<file path="config.mk">
export PLATFORM = asap7
export DESIGN_NAME = mem_load_unit
export DESIGN_NICKNAME = d
export VERILOG_FILES = /design/src/rtl/mem_load_unit_pkg.sv /design/src/rtl/mem_load_unit_align.sv /design/src/rtl/mem_load_unit.sv
export SDC_FILE = /design/constraint.sdc
export NUM_CORES = 1
export LEC_CHECK = 0
export ABC_AREA = 1
export BUFFER_PORTS_ARGS = -buffer_cell BUFx2_ASAP7_75t_R
export CAP_MARGIN = 30
export CORE_MARGIN = 1.2
export CORE_UTILIZATION = 45
export CORNER = WC
export DETAILED_ROUTE_END_ITERATION = 16
export GPL_TIMING_DRIVEN = 0
export PLACE_DENSITY = 0.86
export SETUP_SLACK_MARGIN = 20.0
export SLEW_MARGIN = 20
export SYNTH_ARGS = -nofsm -noshare
export SYNTH_HDL_FRONTEND = slang
export SYNTH_SLANG_ARGS = --single-unit
</file>
<file path="constraint.sdc">
# times in ps, capacitances in fF
create_clock -name clk -period 735 [get_ports clk]
set_clock_uncertainty 10 [all_clocks]
set_input_delay 36.75 -clock clk [delete_from_list [all_inputs] [get_ports clk]]
set_output_delay 36.75 -clock clk [all_outputs]
set_load 2 [all_outputs]
</file>
<file path="src/rtl/mem_load_unit_pkg.sv">
// ============================================================================
//  Module   : mem_load_unit_pkg
//  Purpose  : Shared constants for the load unit: funct3 load codes, memory
//             region codes, FSM state encodings and decode helpers.
//  Revision : 1.0  initial release
// ============================================================================
`default_nettype none

package mem_load_unit_pkg;

   // RISC-V load funct3 encodings
   localparam logic [2:0] FNC_LB  = 3'b000;
   localparam logic [2:0] FNC_LH  = 3'b001;
   localparam logic [2:0] FNC_LW  = 3'b010;
   localparam logic [2:0] FNC_LBU = 3'b100;
   localparam logic [2:0] FNC_LHU = 3'b101;

   // Target region codes
   localparam logic [1:0] REG_NONE = 2'd0;
   localparam logic [1:0] REG_DMEM = 2'd1;
   localparam logic [1:0] REG_BIOS = 2'd2;
   localparam logic [1:0] REG_IO   = 2'd3;

   // FSM state encodings
   localparam logic [1:0] ST_IDLE = 2'd0;
   localparam logic [1:0] ST_WAIT = 2'd1;
   localparam logic [1:0] ST_RESP = 2'd2;

   // Region decode from address bits [31:28]
   function automatic logic [1:0] decode_region(input logic [3:0] i_nib);
      logic [1:0] w_reg;
      casez (i_nib)
         4'b00?1: w_reg = REG_DMEM;
         4'b0100: w_reg = REG_BIOS;
         4'b1000: w_reg = REG_IO;
         default: w_reg = REG_NONE;
      endcase
      return w_reg;
   endfunction

   function automatic logic funct3_legal(input logic [2:0] i_f3);
      return (i_f3 == FNC_LB)  || (i_f3 == FNC_LH) || (i_f3 == FNC_LW) ||
             (i_f3 == FNC_LBU) || (i_f3 == FNC_LHU);
   endfunction

endpackage

`default_nettype wire

</file>
<file path="src/rtl/mem_load_unit_align.sv">
// ============================================================================
//  Module   : load_align
//  Purpose  : Combinational byte/halfword selection and sign/zero extension
//             of a raw read word.
//  Ports    : i_word   raw XLEN-bit read data
//             i_offset byte offset addr[1:0]
//             i_funct3 load type
//             o_data   aligned, extended result (0 for illegal funct3)
//  Revision : 1.0  initial release
// ============================================================================
`default_nettype none

module load_align
   import mem_load_unit_pkg::*;
#(
   parameter int XLEN = 32
) (
   input  logic [XLEN-1:0] i_word,
   input  logic [1:0]      i_offset,
   input  logic [2:0]      i_funct3,
   output logic [XLEN-1:0] o_data
);

   logic [7:0]  w_byte;
   logic [15:0] w_half;

   always_comb begin
      w_byte = i_word[7:0];
      case (i_offset)
         2'd0:    w_byte = i_word[7:0];
         2'd1:    w_byte = i_word[15:8];
         2'd2:    w_byte = i_word[23:16];
         default: w_byte = i_word[31:24];
      endcase
   end

   // Offset 3 has no contiguous halfword inside the word; it falls back to
   // the low halfword.
   always_comb begin
      w_half = i_word[15:0];
      case (i_offset)
         2'd1:    w_half = i_word[23:8];
         2'd2:    w_half = i_word[31:16];
         default: w_half = i_word[15:0];
      endcase
   end

   always_comb begin
      o_data = '0;
      case (i_funct3)
         FNC_LB:  o_data = {{(XLEN-8){w_byte[7]}}, w_byte};
         FNC_LBU: o_data = {{(XLEN-8){1'b0}}, w_byte};
         FNC_LH:  o_data = {{(XLEN-16){w_half[15]}}, w_half};
         FNC_LHU: o_data = {{(XLEN-16){1'b0}}, w_half};
         FNC_LW:  o_data = i_word;
         default: o_data = '0;
      endcase
   end

endmodule

`default_nettype wire

</file>
<file path="src/rtl/mem_load_unit.sv">
// ============================================================================
//  Module   : mem_load_unit
//  Purpose  : Handshaked load unit. Accepts one load (address + funct3),
//             strobes the decoded DMEM/BIOS/IO read port, waits the region
//             latency, then registers the aligned/extended data as a
//             response held under valid/ready backpressure.
//  Ports    : clk, rst (sync, active high)
//             req_valid/req_ready/req_addr/req_funct3   request side
//             mem_addr, dmem_en, bios_en, io_rd_en, io_addr   read ports
//             dmem_rdata, bios_rdata, io_rdata          read data
//             rsp_valid/rsp_ready/rsp_data/rsp_fault    response side
//  Macro    : MEM_LOAD_MISALIGN_TRAP_EN - misaligned LH/LHU/LW fault
//             instead of being formatted.
//  Revision : 1.0  initial release
// ============================================================================
`default_nettype none

module mem_load_unit
   import mem_load_unit_pkg::*;
#(
   parameter int XLEN        = 32,
   parameter int MEM_LATENCY = 1,
   parameter int IO_LATENCY  = 1,
   parameter int IO_ADDR_W   = 8
) (
   input  logic                 clk,
   input  logic                 rst,
   input  logic                 req_valid,
   output logic                 req_ready,
   input  logic [XLEN-1:0]      req_addr,
   input  logic [2:0]           req_funct3,
   output logic [XLEN-1:0]      mem_addr,
   output logic                 dmem_en,
   output logic                 bios_en,
   output logic                 io_rd_en,
   output logic [IO_ADDR_W-1:0] io_addr,
   input  logic [XLEN-1:0]      dmem_rdata,
   input  logic [XLEN-1:0]      bios_rdata,
   input  logic [XLEN-1:0]      io_rdata,
   output logic                 rsp_valid,
   input  logic                 rsp_ready,
   output logic [XLEN-1:0]      rsp_data,
   output logic                 rsp_fault
);

   localparam logic [2:0] c_MEM_LAT = 3'(MEM_LATENCY);
   localparam logic [2:0] c_IO_LAT  = 3'(IO_LATENCY);

   logic [1:0]      r_state;
   logic [2:0]      r_cnt;
   logic [1:0]      r_off;
   logic [2:0]      r_funct3;
   logic [1:0]      r_region;
   logic [XLEN-1:0] r_rsp_data;
   logic            r_rsp_fault;

   logic [1:0]      w_region;
   logic            w_misalign;
   logic            w_fault;
   logic            w_accept;
   logic            w_strobe;
   logic [XLEN-1:0] w_rdata;
   logic [XLEN-1:0] w_aligned;

   assign w_region = decode_region(req_addr[31:28]);

`ifdef MEM_LOAD_MISALIGN_TRAP_EN
   assign w_misalign = (((req_funct3 == FNC_LH) || (req_funct3 == FNC_LHU)) &&
                        (req_addr[1:0] == 2'd3)) ||
                       ((req_funct3 == FNC_LW) && (req_addr[1:0] != 2'd0));
`else
   assign w_misalign = 1'b0;
`endif

   assign w_fault  = (w_region == REG_NONE) || !funct3_legal(req_funct3) || w_misalign;
   assign w_accept = req_valid && (r_state == ST_IDLE);
   // A faulting request never touches a read port
   assign w_strobe = w_accept && !w_fault;

   assign req_ready = (r_state == ST_IDLE);
   assign mem_addr  = req_addr;
   assign io_addr   = req_addr[IO_ADDR_W-1:0];
   assign dmem_en   = w_strobe && (w_region == REG_DMEM);
   assign bios_en   = w_strobe && (w_region == REG_BIOS);
   assign io_rd_en  = w_strobe && (w_region == REG_IO);

   assign rsp_valid = (r_state == ST_RESP);
   assign rsp_data  = r_rsp_data;
   assign rsp_fault = r_rsp_fault;

   always_comb begin
      w_rdata = dmem_rdata;
      case (r_region)
         REG_BIOS: w_rdata = bios_rdata;
         REG_IO:   w_rdata = io_rdata;
         default:  w_rdata = dmem_rdata;
      endcase
   end

   load_align #(.XLEN(XLEN)) u_align (
      .i_word   (w_rdata),
      .i_offset (r_off),
      .i_funct3 (r_funct3),
      .o_data   (w_aligned)
   );

   always_ff @(posedge clk) begin
      if (rst) begin
         r_state     <= ST_IDLE;
         r_cnt       <= 3'd0;
         r_off       <= 2'd0;
         r_funct3    <= 3'd0;
         r_region    <= REG_NONE;
         r_rsp_data  <= '0;
         r_rsp_fault <= 1'b0;
      end else begin
         case (r_state)
            ST_IDLE: begin
               if (w_accept) begin
                  r_off    <= req_addr[1:0];
                  r_funct3 <= req_funct3;
                  r_region <= w_region;
                  if (w_fault) begin
                     r_rsp_fault <= 1'b1;
                     r_rsp_data  <= '0;
                     r_state     <= ST_RESP;
                  end else begin
                     r_cnt   <= (w_region == REG_IO) ? c_IO_LAT : c_MEM_LAT;
                     r_state <= ST_WAIT;
                  end
               end
            end
            ST_WAIT: begin
               r_cnt <= r_cnt - 3'd1;
               // Data from the strobed source is valid in the last wait cycle
               if (r_cnt == 3'd1) begin
                  r_rsp_data  <= w_aligned;
                  r_rsp_fault <= 1'b0;
                  r_state     <= ST_RESP;
               end
            end
            ST_RESP: begin
               if (rsp_ready) r_state <= ST_IDLE;
            end
            default: r_state <= ST_IDLE;
         endcase
      end
   end

endmodule

`default_nettype wire

</file>
==> flow_summary.json, run 1 <==
{
  "power_density_nw_per_um2": 2170,
  "dpl.hpwl_um": 1440,
  "grt_use_total": 0.104,
  "m2_length_um": 581,
  "final_cell_mix": "253 x BUFx2, 89 x AOI21x1, 79 x NAND2x1",
  "crit_path_max_fanout": 8,
  "period_share": 0.737,
  "n_fill_cell": 660,
  "path_clk_slew_ps": 43,
  "maxSlewHeadroom": 0.598,
  "core_um2": 126,
  "route.detailed.drc": 0,
  "crit_start": "r_state[0]$_SDFFE_PP0P_",
  "port_buffers": 186,
  "die_h_um": 13.9,
  "postCtsSetupBuffers": 0,
  "wl_per_cell_um": 2.08,
  "finalWeightedCongestion": 0.574,
  "finalMaxSlewViolations": 0,
  "cts_root_buf": "BUFx4",
  "crit_type": "reg -> out",
  "power.leakage_nw": 947,
  "viasPerCell": 6.56,
  "gr-total-overflow": 0,
  "rr_worst_depth": 10,
  "grt_pass1_vias": 5302,
  "final_common_cell": "BUFx2",
  "critical_path.endpoint_type": "primary output",
  "drt_iter0_drc": 79,
  "dieArea_um2": 192,
  "fin_nets": 866,
  "dieWidth_um": 13.9,
  "insertion_delay_ps": 86,
  "yosysTopAreaCell": "DFFHQNx1",
  "yosysWarnings": 1,
  "cts_tree": "done",
  "synth_nets": 664,
  "post_route_cells_drive_above_1_share": 0.432,
  "area_delta_synth_final_pct": 29.3,
  "ctsHoldBuffers": 8,
  "drv_cap": 0,
  "wirelength_um": 1690,
  "critPathLaunchType": "register",
  "wl_m3_um": 777,
  "antennaDiodeCount": 0,
  "syn_area_per_cell_um2": 0.112,
  "cts_buffers": 5,
  "hp-start": "rst",
  "design_area_um2": 76.5,
  "whs_path_depth": 4,
  "worst_pin_slew_ps": 129,
  "wl_m4_um": 215,
  "cts.sinks": 45,
  "initial_core_util": 0.469,
  "cts-resized-gates": 0,
  "netlist_top_cells_area": "DFFHQNx1 22%, AOI21x1 18%, OAI21x1 12%, NAND2x1 12%, BUFx2 7.0%",
  "ant_nets": 0,
  "rr_startpoint": "r_off[0]$_SDFFE_PP0P_",
  "grt_max_degree": 15,
  "grt_pass1_wl_um": 2610,
  "required_ps": 688,
  "dr.pass1.iters": 3,
  "synth_top_area_frac": 0.222,
  "rows": 41,
  "ys_ff_latch": 45,
  "synth_cell_types": 27,
  "peakVddDrop_v": 0.000741,
  "critPathArrivalTime_ps": 495,
  "period_minus_slack_ps": 542,
  "ios": 213,
  "seq_area_frac_synth": 0.222,
  "finalNonFillerCells": 814,
  "hold_class": "in -> reg",
  "vias": 5336,
  "place_area_um2": 75.1,
  "run_status": "complete, no violations",
  "clockBufferDepth": 2,
  "tns_ps": 0,
  "ctsHtreeMaxLevel": 2,
  "synthCells": 529,
  "dp.cells": 797,
  "rsz0062_at_grt": "no",
  "setup_viol": 0,
  "hold_violations": 0,
  "timing.fmax_mhz": 1850,
  "netlist_area_um2": 59.2
}
## cell families (layout without fill, tap and decap cells)
kind of cell,after synthesis,after routing,synth area share
AO/OA/AOI/OAI,211,211,0.420
buffers and inverters,133,336,0.144
flip-flops,45,45,0.222
AND/OR/NAND/NOR,140,140,0.214
## final timing paths
check | end | slack, ps
max | dmem_en | 193
min | r_cnt[0]$_SDFFE_PP0P_ | 1
max reg2reg | rsp_data[23]$_SDFFE_PP0P_ | 247
min reg2reg | r_cnt[0]$_SDFFE_PP0P_ | 82
## area by class of cell
| class | count | area, um^2 | share of cell area |
|---|---|---|---|
| repair buffers | 195 | 14.2 | 0.186 |
| clock buffers | 6 | 0.583 | 0.00762 |
| flip-flops and latches | 45 | 13.1 | 0.171 |
| plain buffers | 68 | 5.50 | 0.0718 |
| well taps | 82 | 2.39 | 0.0312 |
| multi-input cells | 351 | 37.5 | 0.490 |
| inverters | 65 | 3.03 | 0.0396 |
| clock inverters | 2 | 0.175 | 0.00229 |
## cells in the mapped netlist
| master | instances |
|---|---|
| DFFHQNx1 | 45 |
| AOI211x1 | 3 |
| INVx1 | 57 |
| INVx4 | 2 |
| AND4x1 | 2 |
| INVx2 | 5 |
| BUFx6f | 2 |
| NOR2x1 | 31 |
| BUFx10 | 2 |
| OAI21x1 | 60 |
| OR2x2 | 2 |
| INVx3 | 1 |
| NAND2x1 | 79 |
| AO22x1 | 7 |
| BUFx3 | 6 |
| OAI22x1 | 1 |
| BUFx4f | 1 |
| AOI21x1 | 89 |
| BUFx2 | 57 |
| AO21x1 | 15 |
| AND3x1 | 4 |
| AND2x2 | 12 |
| AOI22x1 | 20 |
| NOR2x2 | 2 |
| NAND2x2 | 5 |
| OA21x2 | 16 |
| OR3x1 | 3 |
## critical path, stage by stage, from the launching register on
cell      delay [ps]
DFFHQNx1          81
BUFx2             44
AND3x1            76
INVx1             61
OR2x2             48
BUFx2             41
NOR2x1            20
BUFx2             34
## flip-flops by register name (all words and copies together) (netlist names)
| signal | flops |
|---|---|
| r_cnt | 3 |
| r_funct3 | 3 |
| r_region | 2 |
| rsp_fault | 1 |
| rsp_data | 32 |
| r_state | 2 |
| r_off | 2 |
## through the flow
step | power [mW] | hold WS, ps | worst slack (ps) | utilization
2_1_floorplan | 0.116 | 40.0 | 298 | -
4_1_cts | 0.166 | 0.485 | 196 | 0.606
3_3_place_gp | 0.135 | 69.1 | 265 | 0.596
6_report | 0.166 | 1.47 | 193 | 0.607
3_5_place_dp | 0.136 | 69.3 | 254 | 0.596
5_1_grt | 0.171 | 0.145 | 176 | 0.607
## power breakdown
group	switching (mW)	leakage [nW]	internal, mW
Sequential	0.00164	116	0.0587
Clock	0.0199	12.0	0.0119
Combinational	0.0442	820	0.0289
## routing by layer
metal,part of all wire,track usage
M2,0.34,0.217
M3,0.46,0.212
M4,0.13,0.0396
M5,0.069,0.0416
M6,0,0
M7,0,0
(Power assumes the default switching activity.)
==> run 2, diff against run 1 <==
==> constraint.sdc (replaced) <==
# times in ps, capacitances in fF
create_clock -name clk -period 510 [get_ports clk]
set_clock_uncertainty 10 [all_clocks]
set_input_delay 25.5 -clock clk [delete_from_list [all_inputs] [get_ports clk]]
set_output_delay 25.5 -clock clk [all_outputs]
set_load 2 [all_outputs]
==> flow_summary.json, run 2 (synthesis results as in run 1) <==
{
  "critPathLaunchType": "register",
  "critPathArrivalTime_ps": 531,
  "wirelength_um": 1710,
  "route.detailed.drc": 0,
  "m2_length_um": 590,
  "wl_per_cell_um": 2.05,
  "grt_pass1_vias": 5406,
  "run_status": "complete, no violations",
  "wl_m3_um": 797,
  "die_h_um": 13.9,
  "dieWidth_um": 13.9,
  "cp_common_cell": "OAI21x1",
  "dpl.hpwl_um": 1440,
  "finalWeightedCongestion": 0.574,
  "crit_type": "reg -> reg",
  "port_buffers": 186,
  "antennaDiodeCount": 0,
  "period_share": 0.939,
  "cts_buffers": 5,
  "tns_ps": 0,
  "grt_pass1_wl_um": 2640,
  "place_area_um2": 75.1,
  "cpMaxStageDelayCell": "DFFHQNx1",
  "critical_path.endpoint_type": "register",
  "final_util": 0.618,
  "viasPerCell": 6.51,
  "cts.sinks": 45,
  "drt_iter0_drc": 97,
  "area_delta_synth_final_pct": 31.7,
  "hold_violations": 0,
  "final_common_cell": "BUFx2",
  "rows": 41,
  "rsz0062_at_grt": "no",
  "n_fill_cell": 659,
  "crit_path_cell_trace": "INVx4 -> AND3x1 -> INVx2 -> OAI21x1 -> BUFx4f -> NOR2x2 -> NOR2x1 -> OAI21x1 -> AOI21x1",
  "gr-total-overflow": 0,
  "hold_class": "in -> reg",
  "core_um2": 126,
  "dieArea_um2": 192,
  "ctsHtreeMaxLevel": 2,
  "crit_path_max_fanout": 10,
  "drv_cap": 0,
  "maxSlewHeadroom": 0.598,
  "finalMaxSlewViolations": 0,
  "clockBufferDepth": 2,
  "insertion_delay_ps": 85,
  "post_route_cells_drive_above_1_share": 0.447,
  "regArea_um2": 13.1,
  "fin_nets": 882,
  "power.leakage_nw": 967,
  "ios": 213,
  "required_ps": 563,
  "period_minus_slack_ps": 479,
  "grt_use_total": 0.106,
  "total_power_mw": 0.242,
  "largest_reg_flops": 32,
  "vias": 5407,
  "final_cell_mix": "268 x BUFx2, 89 x AOI21x1, 79 x NAND2x1",
  "peakVddDrop_v": 0.00108,
  "cp_num_buf_inv": 3,
  "power_density_nw_per_um2": 3100,
  "crit_path_max_incr_delay_ps": 109,
  "design_area_um2": 77.9,
  "cp_top_family": "simple AND/OR/NAND/NOR gates",
  "timing.fmax_mhz": 2090,
  "initial_core_util": 0.469,
  "cts_tree": "done",
  "dr.pass1.iters": 3,
  "worst_pin_slew_ps": 128,
  "setup_viol": 0,
  "cts_root_buf": "BUFx4",
  "path_clk_slew_ps": 44,
  "ant_nets": 0,
  "grt_max_degree": 15,
  "wl_m4_um": 203,
  "multi_input_area_um2": 37.6
}
## run 2: changes by cell type in the layout (fill, tap and decap cells not counted), sizes merged
cell and delta:
BUF +16
## run 2: area by class of cell
cell class / instances / share of cell area
Timing Repair Buffer: 211 / 0.198
Sequential cell: 45 / 0.168
Buffer: 68 / 0.0706
Tap cell: 82 / 0.0307
Clock inverter: 2 / 0.00225
Multi-Input combinational cell: 351 / 0.483
Inverter: 65 / 0.0391
Clock buffer: 6 / 0.00749
## run 2: metal layers
layer	share of wire	global-route usage
M7	0	0
M6	0	0
M5	0.067	0.0422
M4	0.12	0.0388
M3	0.47	0.216
M2	0.35	0.219
## run 2: worst paths after layout
check	start	end	slack, ps	cells past startpoint
setup / recovery	r_funct3[1]$_SDFFE_PP0P_	rsp_data[1]$_SDFFE_PP0P_	31	9
hold / removal	req_addr[29]	r_region[0]$_SDFFE_PP0P_	1	5
setup reg to reg	r_funct3[1]$_SDFFE_PP0P_	rsp_data[1]$_SDFFE_PP0P_	31	9
hold reg to reg	r_cnt[0]$_SDFFE_PP0P_	r_cnt[0]$_SDFFE_PP0P_	83	1
## run 2: power by group
part,internal (mW),switching (mW)
Sequential,0.0846,0.00214
Clock,0.0171,0.0287
Combinational,0.0436,0.0645
Total,0.145,0.0954
## run 2: tightest hold or removal path, cell delays in order
cell	delay (ps)
BUFx2	20
OR2x2	27
NOR2x1	15
NOR2x1	18
AOI21x1	17
## run 2: what timing repair did
item / 4_1_cts / 5_1_grt
gates resized for setup: 2 / 1
setup buffers: 0 / 3
endpoints found under the setup margin: 3 / 19
endpoints found under the hold margin: 15 / 1
hold buffers: 21 / 1
pin swaps: 0 / 0
cloned: 0 / 0
## run 2: stage by stage
step | hold slack (ps) | setup slack (ps) | instances
CTS | 1.46 | 24.0 | 826
global placement | 57.8 | 39.7 | 797
floorplan | 28.7 | 72.6 | 529
global route | 4.15 | 19.3 | 830
detailed placement | 58.1 | 29.4 | 797
finish | 0.957 | 31.3 | 830
==> run 3, diff against run 2 <==
--- a/config.mk
+++ b/config.mk
@@ -6,8 +6,9 @@
 export NUM_CORES = 1
 export LEC_CHECK = 0
 export ABC_AREA = 1
-export BUFFER_PORTS_ARGS = -buffer_cell BUFx2_ASAP7_75t_R
+export BUFFER_PORTS_ARGS = -buffer_cell BUFx3_ASAP7_75t_R
 export CAP_MARGIN = 30
+export CORE_ASPECT_RATIO = 0.6
 export CORE_MARGIN = 1.2
 export CORE_UTILIZATION = 45
 export CORNER = WC
==> flow_summary.json, run 3 (synthesis results as in run 1) <==
{
  "dieWidth_um": 17.2,
  "gr-total-overflow": 0,
  "cts_tree": "done",
  "critPathLaunchType": "register",
  "grt_pass1_wl_um": 2700,
  "grt_pass1_vias": 5420,
  "hold_class": "in -> reg",
  "dpl.hpwl_um": 1500,
  "grt_max_degree": 14,
  "clockBufferDepth": 2,
  "crit_type": "reg -> reg",
  "die_h_um": 11.3,
  "drt_iter0_drc": 64,
  "cts_buffers": 5,
  "fin_nets": 886,
  "core_um2": 127,
  "final_cell_mix": "193 x BUFx3, 89 x AOI21x1, 85 x BUFx2",
  "period_share": 0.937,
  "wl_m4_um": 267,
  "tns_ps": 0,
  "cpMaxStageDelayCell": "DFFHQNx1",
  "critPathArrivalTime_ps": 529,
  "path_clk_slew_ps": 40,
  "ant_nets": 0,
  "ios": 213,
  "multi_input_area_um2": 37.6,
  "grt_use_total": 0.109,
  "dr.pass1.iters": 4,
  "n_fill_cell": 657,
  "wl_m3_um": 744,
  "rsz0062_at_grt": "no",
  "crit_path_max_incr_delay_ps": 112,
  "required_ps": 561,
  "initial_core_util": 0.465,
  "ctsHtreeMaxLevel": 2,
  "setup_viol": 0,
  "final_common_cell": "BUFx3",
  "route.detailed.drc": 0,
  "wirelength_um": 1790,
  "finalWeightedCongestion": 0.615,
  "cts.sinks": 45,
  "timing.final.ws_setup_ps": 31.9,
  "post_route_cells_drive_above_1_share": 0.450,
  "worst_hold_slack_ps": 2.40,
  "m2_length_um": 642,
  "regArea_um2": 13.1,
  "hold_violations": 0,
  "crit_path_max_fanout": 10,
  "timing.fmax_mhz": 2090,
  "power_density_nw_per_um2": 3250,
  "peakVddDrop_v": 0.00161,
  "finalMaxSlewViolations": 0,
  "maxSlewHeadroom": 0.564,
  "vias": 5645,
  "rows": 32,
  "run_status": "complete, no violations",
  "antennaDiodeCount": 0,
  "worst_pin_slew_ps": 139,
  "crit_path_cell_trace": "INVx2 -> NAND2x2 -> NAND2x2 -> INVx2 -> OAI21x1 -> NAND2x1 -> OAI21x1 -> NAND2x2 -> BUFx6f -> OAI21x1 -> AOI21x1",
  "total_power_mw": 0.262,
  "area_delta_synth_final_pct": 36.3,
  "port_buffers": 186,
  "wl_per_cell_um": 2.19,
  "drv_cap": 0,
  "insertion_delay_ps": 83,
  "power.leakage_nw": 1090,
  "period_minus_slack_ps": 478,
  "largest_reg_flops": 32,
  "cts_root_buf": "BUFx4",
  "dieArea_um2": 194,
  "viasPerCell": 6.93,
  "critical_path.endpoint_type": "register",
  "dp_slack_ps": 31.5
}
## run 3: path summary, 6_finish.rpt
| kind | cells after the start | slack, ps | end | from |
|---|---|---|---|---|
| max | 11 | 32 | rsp_data[28]$_SDFFE_PP0P_ | r_off[0]$_SDFFE_PP0P_ |
| min | 5 | 2 | rsp_data[25]$_SDFFE_PP0P_ | bios_rdata[25] |
| max reg2reg | 11 | 32 | rsp_data[28]$_SDFFE_PP0P_ | r_off[0]$_SDFFE_PP0P_ |
| min reg2reg | 1 | 80 | r_cnt[0]$_SDFFE_PP0P_ | r_cnt[0]$_SDFFE_PP0P_ |
## run 3: worst max-delay path: cells and delay by family, from the launching register on
kind,cells,cell delay (ps)
compound gates,4,87
buf+inv,3,94
simple gates,4,148
flops,1,112
## run 3: what timing repair did
item / CTS / global route
hold buffers: 23 / 0
gates resized for setup: 2 / 2
hold endpoints to repair: 20 / 0
setup buffers: 0 / 6
setup endpoints to repair: 3 / 19
cloned: 0 / 0
## run 3: routing by layer
layer / track usage / vias to the layer above / share of wire
M3: 0.193 / 518 / 0.42
M2: 0.244 / 2834 / 0.36
M7: 0 / - / 0
M1: - / 2149 / -
M4: 0.0578 / 144 / 0.15
M6: 0 / 0 / 0
M5: 0.0404 / 0 / 0.074
## run 3: layout make-up
| type | count | share of cell area |
|---|---|---|
| multi-input combinational | 351 | 0.467 |
| timing repair buffer | 215 | 0.228 |
| sequential | 45 | 0.163 |
| buffer | 68 | 0.0682 |
| inverter | 65 | 0.0380 |
| tap | 64 | 0.0231 |
| clock buffer | 7 | 0.0132 |
## run 3: power breakdown
part           switching (mW)  internal [mW]  leakage [nW]
Sequential            0.00226         0.0847           116
Clock                  0.0272         0.0321          20.0
Combinational          0.0653         0.0495           954
## run 3: through the flow
stage | util | instances | area (um^2)
after CTS | 0.629 | 809 | 80.1
final | 0.633 | 815 | 80.6
after detailed placement | 0.607 | 779 | 77.3
after global placement | 0.607 | 779 | 77.3
after floorplan | - | 529 | 59.2
after global routing | 0.633 | 815 | 80.6
